File: src/rtl/neuron_mac_pkg.sv
// Shared types and sizing helpers for the neuron MAC accumulator.
package neuron_mac_pkg;

    typedef enum logic [1:0] {
        ACC   = 2'd0,
        FINAL = 2'd1,
        OUT   = 2'd2
    } state_t;

    // Full-width product sum plus growth for n_inputs terms and a sign guard bit.
    function automatic int acc_w(input int data_w, input int n_inputs);
        return 2 * data_w + $clog2(n_inputs) + 1;
    endfunction

endpackage

File: src/rtl/neuron_mac_sat.sv
// Bias add, arithmetic rescale and resize of the accumulator to the output Q format.
// NEURON_MAC_SAT_EN selects saturation; otherwise the result wraps to DATA_W bits.
module neuron_mac_sat #(
    parameter int DATA_W = 8,
    parameter int FRAC_W = 4,
    parameter int ACC_W  = 19
) (
    input  logic signed [ACC_W-1:0]  acc,
    input  logic signed [DATA_W-1:0] bias,
    output logic signed [DATA_W-1:0] z
);

    localparam int SUM_W = ACC_W + 1;

    logic signed [SUM_W-1:0] sum;
    logic signed [SUM_W-1:0] shifted;

`ifdef NEURON_MAC_SAT_EN
    localparam logic signed [SUM_W-1:0] Z_MAX = SUM_W'((64'sd1 <<< (DATA_W - 1)) - 64'sd1);
    localparam logic signed [SUM_W-1:0] Z_MIN = -Z_MAX - SUM_W'(1);
`endif

    always_comb begin
        sum     = SUM_W'(acc) + (SUM_W'(bias) <<< FRAC_W);
        // Arithmetic shift floors toward minus infinity; no rounding term.
        shifted = sum >>> FRAC_W;
`ifdef NEURON_MAC_SAT_EN
        if (shifted > Z_MAX) begin
            z = {1'b0, {(DATA_W - 1){1'b1}}};
        end else if (shifted < Z_MIN) begin
            z = {1'b1, {(DATA_W - 1){1'b0}}};
        end else begin
            z = DATA_W'(shifted);
        end
`else
        z = DATA_W'(shifted);
`endif
    end

endmodule

File: src/rtl/neuron_mac_accumulator.sv
// Multiply-accumulate of N_INPUTS (x, w) pairs plus bias, producing one pre-activation value.
// Optional macro NEURON_MAC_SAT_EN makes the final resize saturate instead of wrap.
module neuron_mac_accumulator
    import neuron_mac_pkg::*;
#(
    parameter int DATA_W   = 8,
    parameter int FRAC_W   = 4,
    parameter int N_INPUTS = 4
) (
    input  logic                     clk,
    input  logic                     rst_n,
    input  logic                     x_valid,
    output logic                     x_ready,
    input  logic signed [DATA_W-1:0] x_data,
    input  logic signed [DATA_W-1:0] w_data,
    input  logic signed [DATA_W-1:0] bias,
    output logic                     z_valid,
    input  logic                     z_ready,
    output logic signed [DATA_W-1:0] z_value
);

    localparam int ACC_W = acc_w(DATA_W, N_INPUTS);
    localparam int CNT_W = (N_INPUTS > 1) ? $clog2(N_INPUTS) : 1;
    localparam logic [CNT_W-1:0] CNT_LAST = CNT_W'(N_INPUTS - 1);

    state_t                    state, state_nxt;
    logic signed [ACC_W-1:0]   acc;
    logic [CNT_W-1:0]          cnt;
    logic signed [2*DATA_W-1:0] prod;
    logic signed [DATA_W-1:0]  z_next;
    logic                      xfer;

    always_comb begin
        prod = x_data * w_data;
    end

    always_comb begin
        state_nxt = state;
        x_ready   = 1'b0;
        xfer      = 1'b0;
        case (state)
            ACC: begin
                x_ready = 1'b1;
                xfer    = x_valid;
                if (x_valid && cnt == CNT_LAST) begin
                    state_nxt = FINAL;
                end
            end
            FINAL:   state_nxt = OUT;
            OUT:     if (z_ready) state_nxt = ACC;
            default: state_nxt = ACC;
        endcase
    end

    always_ff @(posedge clk or negedge rst_n) begin
        if (!rst_n) begin
            state <= ACC;
        end else begin
            state <= state_nxt;
        end
    end

    always_ff @(posedge clk or negedge rst_n) begin
        if (!rst_n) begin
            acc     <= '0;
            cnt     <= '0;
            z_valid <= 1'b0;
            z_value <= '0;
        end else begin
            case (state)
                ACC: begin
                    if (xfer) begin
                        acc <= acc + ACC_W'(prod);
                        cnt <= cnt + CNT_W'(1);
                    end
                end
                FINAL: begin
                    z_value <= z_next;
                    z_valid <= 1'b1;
                end
                OUT: begin
                    if (z_ready) begin
                        z_valid <= 1'b0;
                        acc     <= '0;
                        cnt     <= '0;
                    end
                end
                default: ;
            endcase
        end
    end

    neuron_mac_sat #(
        .DATA_W (DATA_W),
        .FRAC_W (FRAC_W),
        .ACC_W  (ACC_W)
    ) u_sat (
        .acc  (acc),
        .bias (bias),
        .z    (z_next)
    );

endmodule

File: config.mk
export PLATFORM = ihp-sg13g2
export DESIGN_NAME = neuron_mac_accumulator
export DESIGN_NICKNAME = d
export VERILOG_FILES = /design/src/rtl/neuron_mac_pkg.sv /design/src/rtl/neuron_mac_sat.sv /design/src/rtl/neuron_mac_accumulator.sv
export SDC_FILE = /design/constraint.sdc
export NUM_CORES = 1
export LEC_CHECK = 0
export CORE_UTILIZATION = 41
export CTS_CLUSTER_SIZE = 6
export DETAILED_ROUTE_END_ITERATION = 8
export DONT_BUFFER_PORTS = 1
export PLACE_DENSITY_LB_ADDON = 0.12
export SETUP_SLACK_MARGIN = 0.02
export SYNTH_ARGS = -nofsm -noshare
export SYNTH_HDL_FRONTEND = slang
export SYNTH_SLANG_ARGS = --single-unit
File: constraint.sdc
create_clock -name clk -period 3.7 [get_ports clk]
set_clock_uncertainty 0.05 [all_clocks]
set_input_delay 0.37 -clock clk [delete_from_list [all_inputs] [get_ports clk]]
set_output_delay 0.37 -clock clk [all_outputs]
set_load 0.01 [all_outputs]
# Word-level counts from Yosys, hierarchy flattened
# Cells that the tools add are included.
[classes]
add_sub_neg = 3
n_mul = 1
div = 0
n_lt_le_gt_ge = 0
n_eq_ne = 6
shifts = 0
n_mux = 12
bitwise_logic = 0
reduce_logical = 7
[ops]
columns = ["cell", "count"]
rows = [
  ["2-to-1 mux 19 bit", 2],
  ["one-hot mux 19 bit (2 select lines)", 1],
  ["adder 19 x 16 -> 19 bit", 1],
  ["multiplier 8 x 8 -> 16 bit", 1],
  ["adder 12 bit", 1],
  ["2-to-1 mux 2 bit", 3],
  ["inequality test 2 bit (second input constant)", 3],
  ["one-hot mux 2 bit (3 select lines)", 1],
  ["== test 2 bit (second input constant)", 2],
  ["one-hot mux 2 bit (2 select lines)", 1],
  ["AND reduction 2 bit", 2],
  ["nonzero test 2 bit", 2],
  ["2-to-1 mux 1 bit", 3],
  ["AND reduction 3 bit", 1],
  ["adder 2 x 1 -> 2 bit (second input constant)", 1],
  ["== test 2 x 1 -> 1 bit (second input constant)", 1],
  ["logical NOT 2 bit", 1],
  ["one-hot mux 1 bit (2 select lines)", 1],
  ["logical AND 1 bit", 1],
]
[word_totals]
reg_bits = 32
latchBits = 0
mem_bits_rw = 0
rom_bits = 0
output_inout_bits = 10
memories = 0

# Logic depth before layout (Yosys ltp)
# Gate-level depths: netlist (run 1).
[logic_depth]
depth_word = 4
mapped_depth = 17

# Hierarchy
# Synthesis (run 1) repeated with hierarchy kept, for this count alone.
[unflattened]
hier_cells = 989
hier_area_um2 = 11548.9
[modules_own_cells]
columns = ["mod", "n_inst", "cells_each", "area_per_inst_um2", "seq_area_each_um2"]
rows = [
  ["neuron_mac_accumulator", 1, 944, 11050.0, 1567.6],
  ["neuron_mac_sat", 1, 45, 498.9, 0.0],
]

# Least setup slack after synthesis (run 1)
# No wires, ideal clock.
[synth_path]
path_kind = "input-to-reg"
startpoint = "input port w_data[0]"
endpoint = "register acc[11]"
setup_time_ns = 0.132
arrival_ns = 2.308
t_required_ns = 3.518
setup_slack_ns = 1.211
path_stages = 15
path_buffers = 2
cell_sequence = "buf_8 > xor2_1 > buf_8 > and2_2 > xnor2_1 > xor2_1 > nand3_1 > a221oi_1 > nor4_2 > xnor2_1 > or2_2 > a22oi_1 > a221oi_1 > or4_1 > nand4_1"
[synth_via]
elab_chain_len = 4
[synth_rtl]
columns = ["item", "line", "text"]
rows = [
  ["start, declared", "neuron_mac_accumulator.sv:15", "input logic signed [DATA_W-1:0] w_data,"],
  ["multiplier 8 x 8 -> 16 bit", "neuron_mac_accumulator.sv:34", "prod = x_data * w_data;"],
  ["adder 19 x 16 -> 19 bit", "neuron_mac_accumulator.sv:73", "acc <= acc + ACC_W'(prod);"],
  ["2-to-1 mux 19 bit", "neuron_mac_accumulator.sv:72", "if (xfer) begin"],
  ["one-hot mux 19 bit (2 select lines)", "neuron_mac_accumulator.sv:70", "case (state)"],
  ["end signal, assigned", "neuron_mac_accumulator.sv:73", ""],
  ["end, declared", "neuron_mac_accumulator.sv:27", "logic signed [ACC_W-1:0] acc;"],
]
# No other way between the ends. The select of a mux whose other input is x is not followed.
# A chain may end at the register's enable or synchronous reset.

# Final worst setup path (run 1)
[layout_path]
startpoint = "register acc[4]"
endpoint = "register acc[11]"
[layout_via]
elab_chain_len = 3
[layout_rtl]
columns = ["item", "line"]
rows = [
  ["adder 19 x 16 -> 19 bit", "neuron_mac_accumulator.sv:73"],
  ["2-to-1 mux 19 bit", "neuron_mac_accumulator.sv:72"],
  ["one-hot mux 19 bit (2 select lines)", "neuron_mac_accumulator.sv:70"],
]
# No other way between the ends. The select of a mux whose other input is x is not followed.

==> results of run 1 <==
state kept, by name, summed over array words and instances (netlist names):
register and count:
acc 12, cnt 2, state 2, z_valid 1, z_value 8
logic make-up (layout without fill, tap and decap cells):
logic type | count (synthesis) | in the layout | synth area share (%)
buffers and inverters | 81 | 48 | 9.91
AO/OA/AOI/OAI | 177 | 177 | 21.3
AND/OR/NAND/NOR | 287 | 287 | 29.7
XOR/XNOR | 130 | 130 | 22.9
flip-flops | 25 | 25 | 14.9
multiplexers | 6 | 6 | 1.32
metrics by stage:
stage | instances | utilization, % | instance area [µm²]
floorplan | 706 | - | 8240
global placement | 665 | 38.8 | 7660
detailed placement | 665 | 38.8 | 7660
CTS | 673 | 39.5 | 7790
global route | 673 | 39.5 | 7790
finish | 673 | 39.5 | 7790
cells in the final DEF, fill, tap and decap left out, drive strengths merged, types with 5 or more instances in the layout:
cell type  count
nor2          42
inv           33
o21ai         81
mux2           6
or2           10
dfrbpq        25
or3            6
nand2b        17
a21o          15
xor2          30
buf           15
and3           5
a221oi         8
nand3         27
and2          17
a22oi         28
a21oi         45
nor3          14
nand4         20
nand2        115
xnor2        100
per-layer routing:
layer	vias to the layer above	routed length [µm]	track usage, %
Metal1	2342	-	-
Metal2	2032	8180	16.4
Metal3	69	7950	12.1
Metal4	0	262	0.0290
Metal5	-	0	0
power groups by stage:
stage,Clock (W),Sequential (W),Combinational [W]
2_1_floorplan,0,0.000615,0.00147
3_3_place_gp,0,0.000691,0.00159
3_5_place_dp,0,0.000691,0.00163
4_1_cts,0.000172,0.000689,0.00163
5_1_grt,0.000183,0.000706,0.00183
6_report,0.000168,0.000684,0.00163
cell type report:
cell class	count	share of cell area [%]
Clock inverter	3	0.210
Timing Repair Buffer	10	0.932
Sequential cell	25	15.7
Clock buffer	5	1.51
Multi-Input combinational cell	600	79.5
Inverter	30	2.10
worst paths after layout:
path / from / endpoint / slack (ps) / cells past startpoint
worst max-delay path: acc[4]$_DFFE_PN0P_ / acc[11]$_DFFE_PN0P_ / 1150 / 13
worst min-delay path: cnt[0]$_DFFE_PN0P_ / cnt[0]$_DFFE_PN0P_ / 250 / 1
worst max register to register: acc[4]$_DFFE_PN0P_ / acc[11]$_DFFE_PN0P_ / 1150 / 13
worst min register to register: cnt[0]$_DFFE_PN0P_ / cnt[0]$_DFFE_PN0P_ / 250 / 1
max in group asynchronous: rst_n / acc[2]$_DFFE_PN0P_ / 3300 / 0
min in group asynchronous: rst_n / z_value[1]$_DFFE_PN0P_ / 270 / 0
critical path, cell delays in order (launching register included):
cell,delay [ps]
dfrbpq_1,270
inv_1,100
o21ai_1,270
xnor2_1,160
xnor2_1,120
xnor2_1,150
o21ai_1,130
nand3_1,160
o21ai_1,280
nand4_1,160
and2_1,100
a221oi_1,240
nand4_1,170
nand4_1,70
==> impl_metrics.env, run 1 <==
export IMPL_yosysMostFrequentCell="nand2_1"
export IMPL_cts_tree="done"
export IMPL_hold_class="register to register"
export IMPL_num_fill_cells=1305
export IMPL_multiInputGateArea_um2=6200
export IMPL_place_ws_ps=996
export IMPL_ant_nets=0
export IMPL_path_clk_slew_ps=30
export IMPL_die_h_um=177
export IMPL_worst_slack_ps=1150
export IMPL_htreeDepth=2
export IMPL_fin_crit_ps=2550
export IMPL_avgViaCountPerCell=6.60
export IMPL_tightest_slew_ps=388
export IMPL_io_buffers=0
export IMPL_fin_tns_setup_ps=0
export IMPL_worst_hold_slack_ps=252
export IMPL_insertion_delay_ps=140
export IMPL_cts_root_buffer_cell="buf_8"
export IMPL_grt_overflow=0
export IMPL_ys_ff_latch=25
export IMPL_grt_pass1_vias=4346
export IMPL_core_um2=19700
export IMPL_io_pins=38
export IMPL_worstPathArrival_ps=2520
export IMPL_crit_type="register to register"
export IMPL_max_slew_margin_pct=84.5
export IMPL_drc=0
export IMPL_fmax_ghz=0.392
export IMPL_antenna_found_initial=0
export IMPL_fin_crit_sh_pct=69.0
export IMPL_wl_um=16400
export IMPL_numCtsBuffers=5
export IMPL_area_growth_syn_to_layout_pct=-5.42
export IMPL_outcome="complete, no violations"
export IMPL_p_comb_share_pct=65.7
export IMPL_synthTopCellsByCount="nand2_1, xnor2_1, o21ai_1, a21oi_1, nor2_1"
export IMPL_ys_flop_type="dfrbpq_1"
export IMPL_syn_area_um2=8240
export IMPL_hpwlAfterDp_um=13200
export IMPL_switchingPower_w=0.00108
export IMPL_rsz0062_at_grt="no"
export IMPL_holdBufCountCts=0
export IMPL_yosysSeqAreaShare_pct=14.9
export IMPL_tap_cells=0
export IMPL_ys_types=33
export IMPL_drv_fanout=0
export IMPL_crit_required_ps=3670
export IMPL_drive_gt1_share_pct=1.19
export IMPL_drt_iter0_markers=283
export IMPL_max_cap_violations=0
export IMPL_final_seq_area_um2=1220
export IMPL_rows=37
export IMPL_power_density_nw_per_um2=319
export IMPL_power_w=0.00248
export IMPL_yosys_area_top_type_share_pct=17.6
export IMPL_yosysTopAreaCell="xnor2_1"
export IMPL_hold_violations=0
export IMPL_wl_per_cell_um=24.4
export IMPL_switching_share_pct=43.5
export IMPL_grt_max_degree=33
export IMPL_drtPass1Iterations=4
export IMPL_clockBufferDepth=2
export IMPL_synth_area_per_cell_um2=11.7
export IMPL_yosys_warnings=1
export IMPL_routabilityCongestion=0.499
export IMPL_vias=4443
export IMPL_startpoint_type="register"
export IMPL_track_usage_pct=7.03
export IMPL_synth_area_leaders="xnor2_1, dfrbpq_1, nand2_1, o21ai_1, xor2_1"
export IMPL_setup_violations=0
export IMPL_crit_fanout=7
export IMPL_cts_resized_gates=0
export IMPL_worst_setup_path_end_kind="register"
export IMPL_cts_setup_buffers=0
export IMPL_diodes=0
export IMPL_fin_nets=700
export IMPL_peakVddDrop_mv=4.83
export IMPL_grt_pass1_wl_um=26300
export IMPL_p_int_w=0.00140
export IMPL_power_leakage_nw=770
export IMPL_cts_sinks=25
export IMPL_syn_inst=706
export IMPL_p_seq_share_pct=27.5
export IMPL_die_w_um=177
export IMPL_dieArea_um2=31200
export IMPL_syn_nets=734
export IMPL_start_util_pct=41.7
export IMPL_slew_viol_final=0
export IMPL_power_share_clock_pct=6.8
Note: power is estimated with default switching activity, not from simulation.
==> run 2, diff against run 1 <==
==> constraint.sdc (replaced) <==
create_clock -name clk -period 2.6 [get_ports clk]
set_clock_uncertainty 0.05 [all_clocks]
set_input_delay 0.26 -clock clk [delete_from_list [all_inputs] [get_ports clk]]
set_output_delay 0.26 -clock clk [all_outputs]
set_load 0.01 [all_outputs]
==> run 2 against run 1 <==
Effect of this change:
- core utilization rose by 0.49 points
- combinational power rose by 47%
- power rose by 45%
- design area rose by 1.2%
- sequential power rose by 41%
- largest cell class unchanged
- via count rose by 0.97%
==> impl_metrics.env, run 2 (synthesis gave the netlist of run 1 again) <==
export IMPL_outcome="complete, no violations"
export IMPL_holdBufCountCts=0
export IMPL_finish_utilization_pct=40.0
export IMPL_worst_slack_ps=218
export IMPL_fin_nets=713
export IMPL_max_cap_violations=0
export IMPL_routabilityCongestion=0.508
export IMPL_avgViaCountPerCell=6.54
export IMPL_htreeDepth=2
export IMPL_top_register="acc"
export IMPL_area_growth_syn_to_layout_pct=-4.25
export IMPL_track_usage_pct=7.14
export IMPL_grt_pass1_wl_um=26600
export IMPL_hold_class="input pin to register"
export IMPL_drv_fanout=0
export IMPL_fin_crit_sh_pct=91.6
export IMPL_drc=0
export IMPL_cts_tree="done"
export IMPL_slew_viol_final=0
export IMPL_io_buffers=0
export IMPL_hpwlAfterDp_um=13600
export IMPL_start_util_pct=41.7
export IMPL_grt_max_degree=33
export IMPL_top_regs="acc (12), z_value (8)"
export IMPL_grt_overflow=0
export IMPL_core_um2=19700
export IMPL_die_w_um=177
export IMPL_drive_gt1_share_pct=1.31
export IMPL_power_density_nw_per_um2=456
export IMPL_max_slew_margin_pct=84.2
export IMPL_insertion_delay_ps=140
export IMPL_worst_setup_path_end_kind="register"
export IMPL_multiInputGateArea_um2=6200
export IMPL_fmax_ghz=0.420
export IMPL_mostFrequentLayoutCells="nand2_1, xnor2_1, o21ai_1"
export IMPL_mostFrequentLayoutCell="nand2_1"
export IMPL_wl_per_cell_um=24.1
export IMPL_place_ws_ps=74.5
export IMPL_hold_violations=0
export IMPL_cts_root_buffer_cell="buf_8"
export IMPL_rows=37
export IMPL_cts_sinks=25
export IMPL_tightest_slew_ps=397
export IMPL_dieArea_um2=31200
export IMPL_die_h_um=177
export IMPL_path_clk_slew_ps=30
export IMPL_fin_tns_setup_ps=0
export IMPL_clockBufferDepth=2
export IMPL_ant_nets=0
export IMPL_num_fill_cells=1317
export IMPL_drtPass1Iterations=4
export IMPL_fin_crit_ps=2380
export IMPL_diodes=0
export IMPL_numCtsBuffers=5
export IMPL_crit_fanout=6
export IMPL_crit_required_ps=2570
export IMPL_cts_resized_gates=0
export IMPL_tap_cells=0
export IMPL_grt_pass1_vias=4331
export IMPL_worstPathArrival_ps=2350
export IMPL_largest_reg_flops=12
export IMPL_wl_um=16600
export IMPL_drt_iter0_markers=269
export IMPL_power_leakage_nw=760
export IMPL_final_seq_area_um2=1220
export IMPL_crit_type="register to register"
export IMPL_peakVddDrop_mv=19.2
export IMPL_startpoint_type="register"
export IMPL_setup_violations=0
export IMPL_vias=4486
export IMPL_io_pins=38
export IMPL_antenna_found_initial=0
run 2: cell count changes in the layout (fill, tap and decap cells not counted):
cell and delta:
buf_2 +1, buf_1 +12
run 2: worst max-delay path: stages, from the launching register on:
cell and delay [ps]:
dfrbpq_1 280, inv_1 60, o21ai_1 160, xor2_1 160, xnor2_1 180, xor2_1 230, mux2_1 160, nand4_1 130
nand3_1 140, nand4_1 160, and2_1 100, a221oi_1 140, buf_2 120, nand4_1 120, nand4_1 70
run 2: path summary, 6_finish.rpt:
path	startpoint	to	slack [ps]	cells after the start
min	z_ready	state[1]$_DFFE_PN0P_	160	1
max reg2reg	acc[5]$_DFFE_PN0P_	acc[11]$_DFFE_PN0P_	220	14
min in group asynchronous	rst_n	acc[4]$_DFFE_PN0P_	170	0
max	acc[5]$_DFFE_PN0P_	acc[11]$_DFFE_PN0P_	220	14
max in group asynchronous	rst_n	cnt[1]$_DFFE_PN0P_	2310	0
min reg2reg	cnt[0]$_DFFE_PN0P_	cnt[0]$_DFFE_PN0P_	250	1
run 2: cell type report:
class                      instances  area share (%)
timing repair buffer              23            2.14
inverter                          30            2.07
clock inverter                     3           0.207
multi-input combinational        600            78.6
clock buffer                       5            1.50
sequential                        25            15.5
run 2: per-layer routing:
layer   vias to the layer above  wire length (µm)  share of wire [%]  track usage [%]
Metal1                     2370                 -                  -                -
Metal5                        -                78               0.47                0
Metal2                     2010              7870                 48             16.3
Metal3                      100              8090                 49             12.5
Metal4                        6               517                3.1           0.0579
run 2: through the flow:
stage | cells | area (µm²) | hold slack (ps) | total power, W
floorplan | 706 | 8240 | 222 | 0.00296
global placement | 674 | 7720 | 240 | 0.00328
detailed placement | 674 | 7720 | 242 | 0.00334
CTS | 682 | 7860 | 153 | 0.00359
global route | 686 | 7890 | 150 | 0.00393
finish | 686 | 7890 | 158 | 0.00359
run 2: what timing repair did:
item	CTS	global route
endpoints found under the setup margin	0	3
hold endpoints to repair	0	0
setup buffers	0	4
run 2: report_power, final:
group	internal, W	switching [W]
clock	0.000145	0.0000913
sequential	0.000806	0.000159
combinational	0.00108	0.00131
total	0.00203	0.00156
==> run 3, diff against run 2 <==
--- a/config.mk
+++ b/config.mk
@@ -5,10 +5,10 @@
 export SDC_FILE = /design/constraint.sdc
 export NUM_CORES = 1
 export LEC_CHECK = 0
+export BUFFER_PORTS_ARGS = -buffer_cell sg13g2_buf_2
 export CORE_UTILIZATION = 41
 export CTS_CLUSTER_SIZE = 6
 export DETAILED_ROUTE_END_ITERATION = 8
-export DONT_BUFFER_PORTS = 1
 export PLACE_DENSITY_LB_ADDON = 0.12
 export SETUP_SLACK_MARGIN = 0.02
 export SYNTH_ARGS = -nofsm -noshare
==> run 3 against run 2 <==
Effect of this change:
- design area up 17%
- wire length up 4.5%
- global-route usage up 0.16 points
- critical path depth up 3
- combinational power up 17%
- count of clock-buffer cells in the layout unchanged
- power up 10%
- maximum frequency down 2.2%
- first-iteration DRC count down 27%
- highest routed layer is now Metal4
==> impl_metrics.env, run 3 (synthesis gave the netlist of run 1 again) <==
export IMPL_setup_violations=0
export IMPL_fmax_ghz=0.410
export IMPL_antenna_found_initial=0
export IMPL_io_pins=38
export IMPL_fin_crit_ps=2440
export IMPL_drv_fanout=0
export IMPL_dp_cells=794
export IMPL_core_um2=19700
export IMPL_grt_overflow=0
export IMPL_whs_path_depth=2
export IMPL_track_usage_pct=7.30
export IMPL_drive_gt1_share_pct=9.15
export IMPL_diodes=0
export IMPL_p_seq_share_pct=23.4
export IMPL_crit_required_ps=2570
export IMPL_crit_type="input pin to register"
export IMPL_multiInputGateArea_um2=6230
export IMPL_grt_max_degree=9
export IMPL_crit_chain="buf_2 -> a22oi_1 -> o21ai_1 -> xnor2_1 -> xor2_1 -> nand3_1 -> buf_1 -> a221oi_1 -> nor4_2 -> xnor2_1 -> buf_2 -> or2_2 -> a22oi_1 -> a221oi_1 -> buf_2 -> nand4_1 -> nand4_1"
export IMPL_cts_root_buffer_cell="buf_8"
export IMPL_cts_sinks=25
export IMPL_hold_violations=0
export IMPL_holdBufCountCts=0
export IMPL_power_leakage_nw=685
export IMPL_path_clk_slew_ps=30
export IMPL_insertion_delay_ps=140
export IMPL_wl_um=17300
export IMPL_avgViaCountPerCell=5.94
export IMPL_switching_share_pct=42.6
export IMPL_rsz0062_at_grt="no"
export IMPL_cp_depth=17
export IMPL_crit_top_cell="buf_2"
export IMPL_htreeDepth=2
export IMPL_cts_tree="done"
export IMPL_r2r_slack_ps=350
export IMPL_fin_crit_sh_pct=93.7
export IMPL_tap_cells=0
export IMPL_max_cap_violations=0
export IMPL_routabilityCongestion=0.496
export IMPL_clockBufferDepth=2
export IMPL_final_area_um2=9220
export IMPL_num_fill_cells=1305
export IMPL_slowest_stage="o21ai_1"
export IMPL_crit_fanout=8
export IMPL_final_seq_area_um2=1220
export IMPL_drtPass1Iterations=4
export IMPL_die_h_um=177
export IMPL_start_util_pct=41.7
export IMPL_die_w_um=177
export IMPL_rr_worst_depth=15
export IMPL_slew_viol_final=0
export IMPL_drt_iter0_markers=197
export IMPL_path_buf_inv=4
export IMPL_power_w=0.00396
export IMPL_hold_class="input pin to register"
export IMPL_power_share_clock_pct=6.0
export IMPL_numCtsBuffers=5
export IMPL_outcome="complete, no violations"
export IMPL_cp_top_family="compound AO/OA/AOI/OAI gates"
export IMPL_area_growth_syn_to_layout_pct=12.0
export IMPL_vias=4938
export IMPL_grt_pass1_wl_um=27600
export IMPL_grt_pass1_vias=4737
export IMPL_top_register="acc"
export IMPL_max_slew_margin_pct=83.7
export IMPL_place_area_um2=8800
export IMPL_worst_setup_path_end_kind="register"
export IMPL_io_buffers=37
export IMPL_peakVddDrop_mv=8.67
export IMPL_rows=37
export IMPL_dieArea_um2=31200
export IMPL_ant_nets=0
export IMPL_p_int_w=0.00227
export IMPL_fin_cells=831
export IMPL_worstPathArrival_ps=2410
export IMPL_hpwlAfterDp_um=14500
export IMPL_largest_reg_flops=12
export IMPL_tightest_slew_ps=408
export IMPL_p_comb_share_pct=70.6
export IMPL_fin_nets=858
export IMPL_switchingPower_w=0.00169
export IMPL_drc=0
export IMPL_cpPeakStageDelay_ps=210
export IMPL_startpoint_type="input pin"
export IMPL_power_density_nw_per_um2=429
export IMPL_wl_per_cell_um=20.8
export IMPL_mostFrequentLayoutCell="nand2_1"
export IMPL_mostFrequentLayoutCells="nand2_1, buf_1, xnor2_1"
export IMPL_top_regs="acc (12), z_value (8)"
## run 3: changes by cell type in the layout (fill, tap and decap cells not counted), sizes merged
cell  previous run  this run
buf             28       173
## run 3: power groups by stage
stage | Sequential (W) | Combinational (W) | Clock [W]
after floorplan | 0.000876 | 0.00209 | 0
after detailed placement | 0.000937 | 0.00261 | 0
after global placement | 0.000935 | 0.00255 | 0
final | 0.000926 | 0.00280 | 0.000236
after CTS | 0.000934 | 0.00261 | 0.000242
after global routing | 0.000954 | 0.00311 | 0.000261
## run 3: final timing paths
check                                       startpoint                      to
worst max-delay path                         x_data[3]     acc[11]$_DFFE_PN0P_
max in group asynchronous                        rst_n  z_value[7]$_DFFE_PN0P_
worst min-delay path                           z_ready    state[1]$_DFFE_PN0P_
worst min register to register  z_value[2]$_DFFE_PN0P_  z_value[2]$_DFFE_PN0P_
min in group asynchronous                        rst_n      acc[4]$_DFFE_PN0P_
worst max register to register      acc[8]$_DFFE_PN0P_     acc[11]$_DFFE_PN0P_
## run 3: cell type report
| cell class | instances | area share (%) |
|---|---|---|
| clock inverters | 3 | 0.177 |
| repair buffers | 168 | 16.0 |
| flip-flops and latches | 25 | 13.3 |
| clock buffers | 5 | 1.28 |
| inverters | 30 | 1.77 |
| multi-input cells | 600 | 67.5 |
## run 3: timing repair
item,CTS,global route
setup buffers,0,29
gates resized for setup,0,18
endpoints found under the setup margin,0,3
## run 3: worst register-to-register path: cells and delay by family (launching register included)
family | cells | stage delay, ps
xor gates and xnor gates | 5 | 640
buffers and inverters | 2 | 240
and+or+nand+nor | 3 | 390
muxes | 1 | 90
DFF | 1 | 290
AOI/OAI and AO/OA | 4 | 410
## run 3: through the flow
step / hold slack, ps / utilization (%) / setup TNS (ps) / setup WS, ps
final: 218 / 46.7 / 0 / 164
after global routing: 216 / 46.7 / 0 / 6.59
after CTS: 213 / 45.3 / 0 / 147
after detailed placement: 225 / 44.6 / -2.53 / -2.53
after global placement: 219 / 44.6 / 0 / 39.5
after floorplan: 222 / - / 0 / 221
## run 3: routing by layer
| layer | up-vias | GRT usage (%) | wire, µm |
|---|---|---|---|
| Metal4 | 0 | 0 | 256 |
| Metal3 | 78 | 11.9 | 7830 |
| Metal1 | 2663 | - | - |
| Metal2 | 2197 | 17.9 | 9210 |
| Metal5 | - | 0 | 0 |
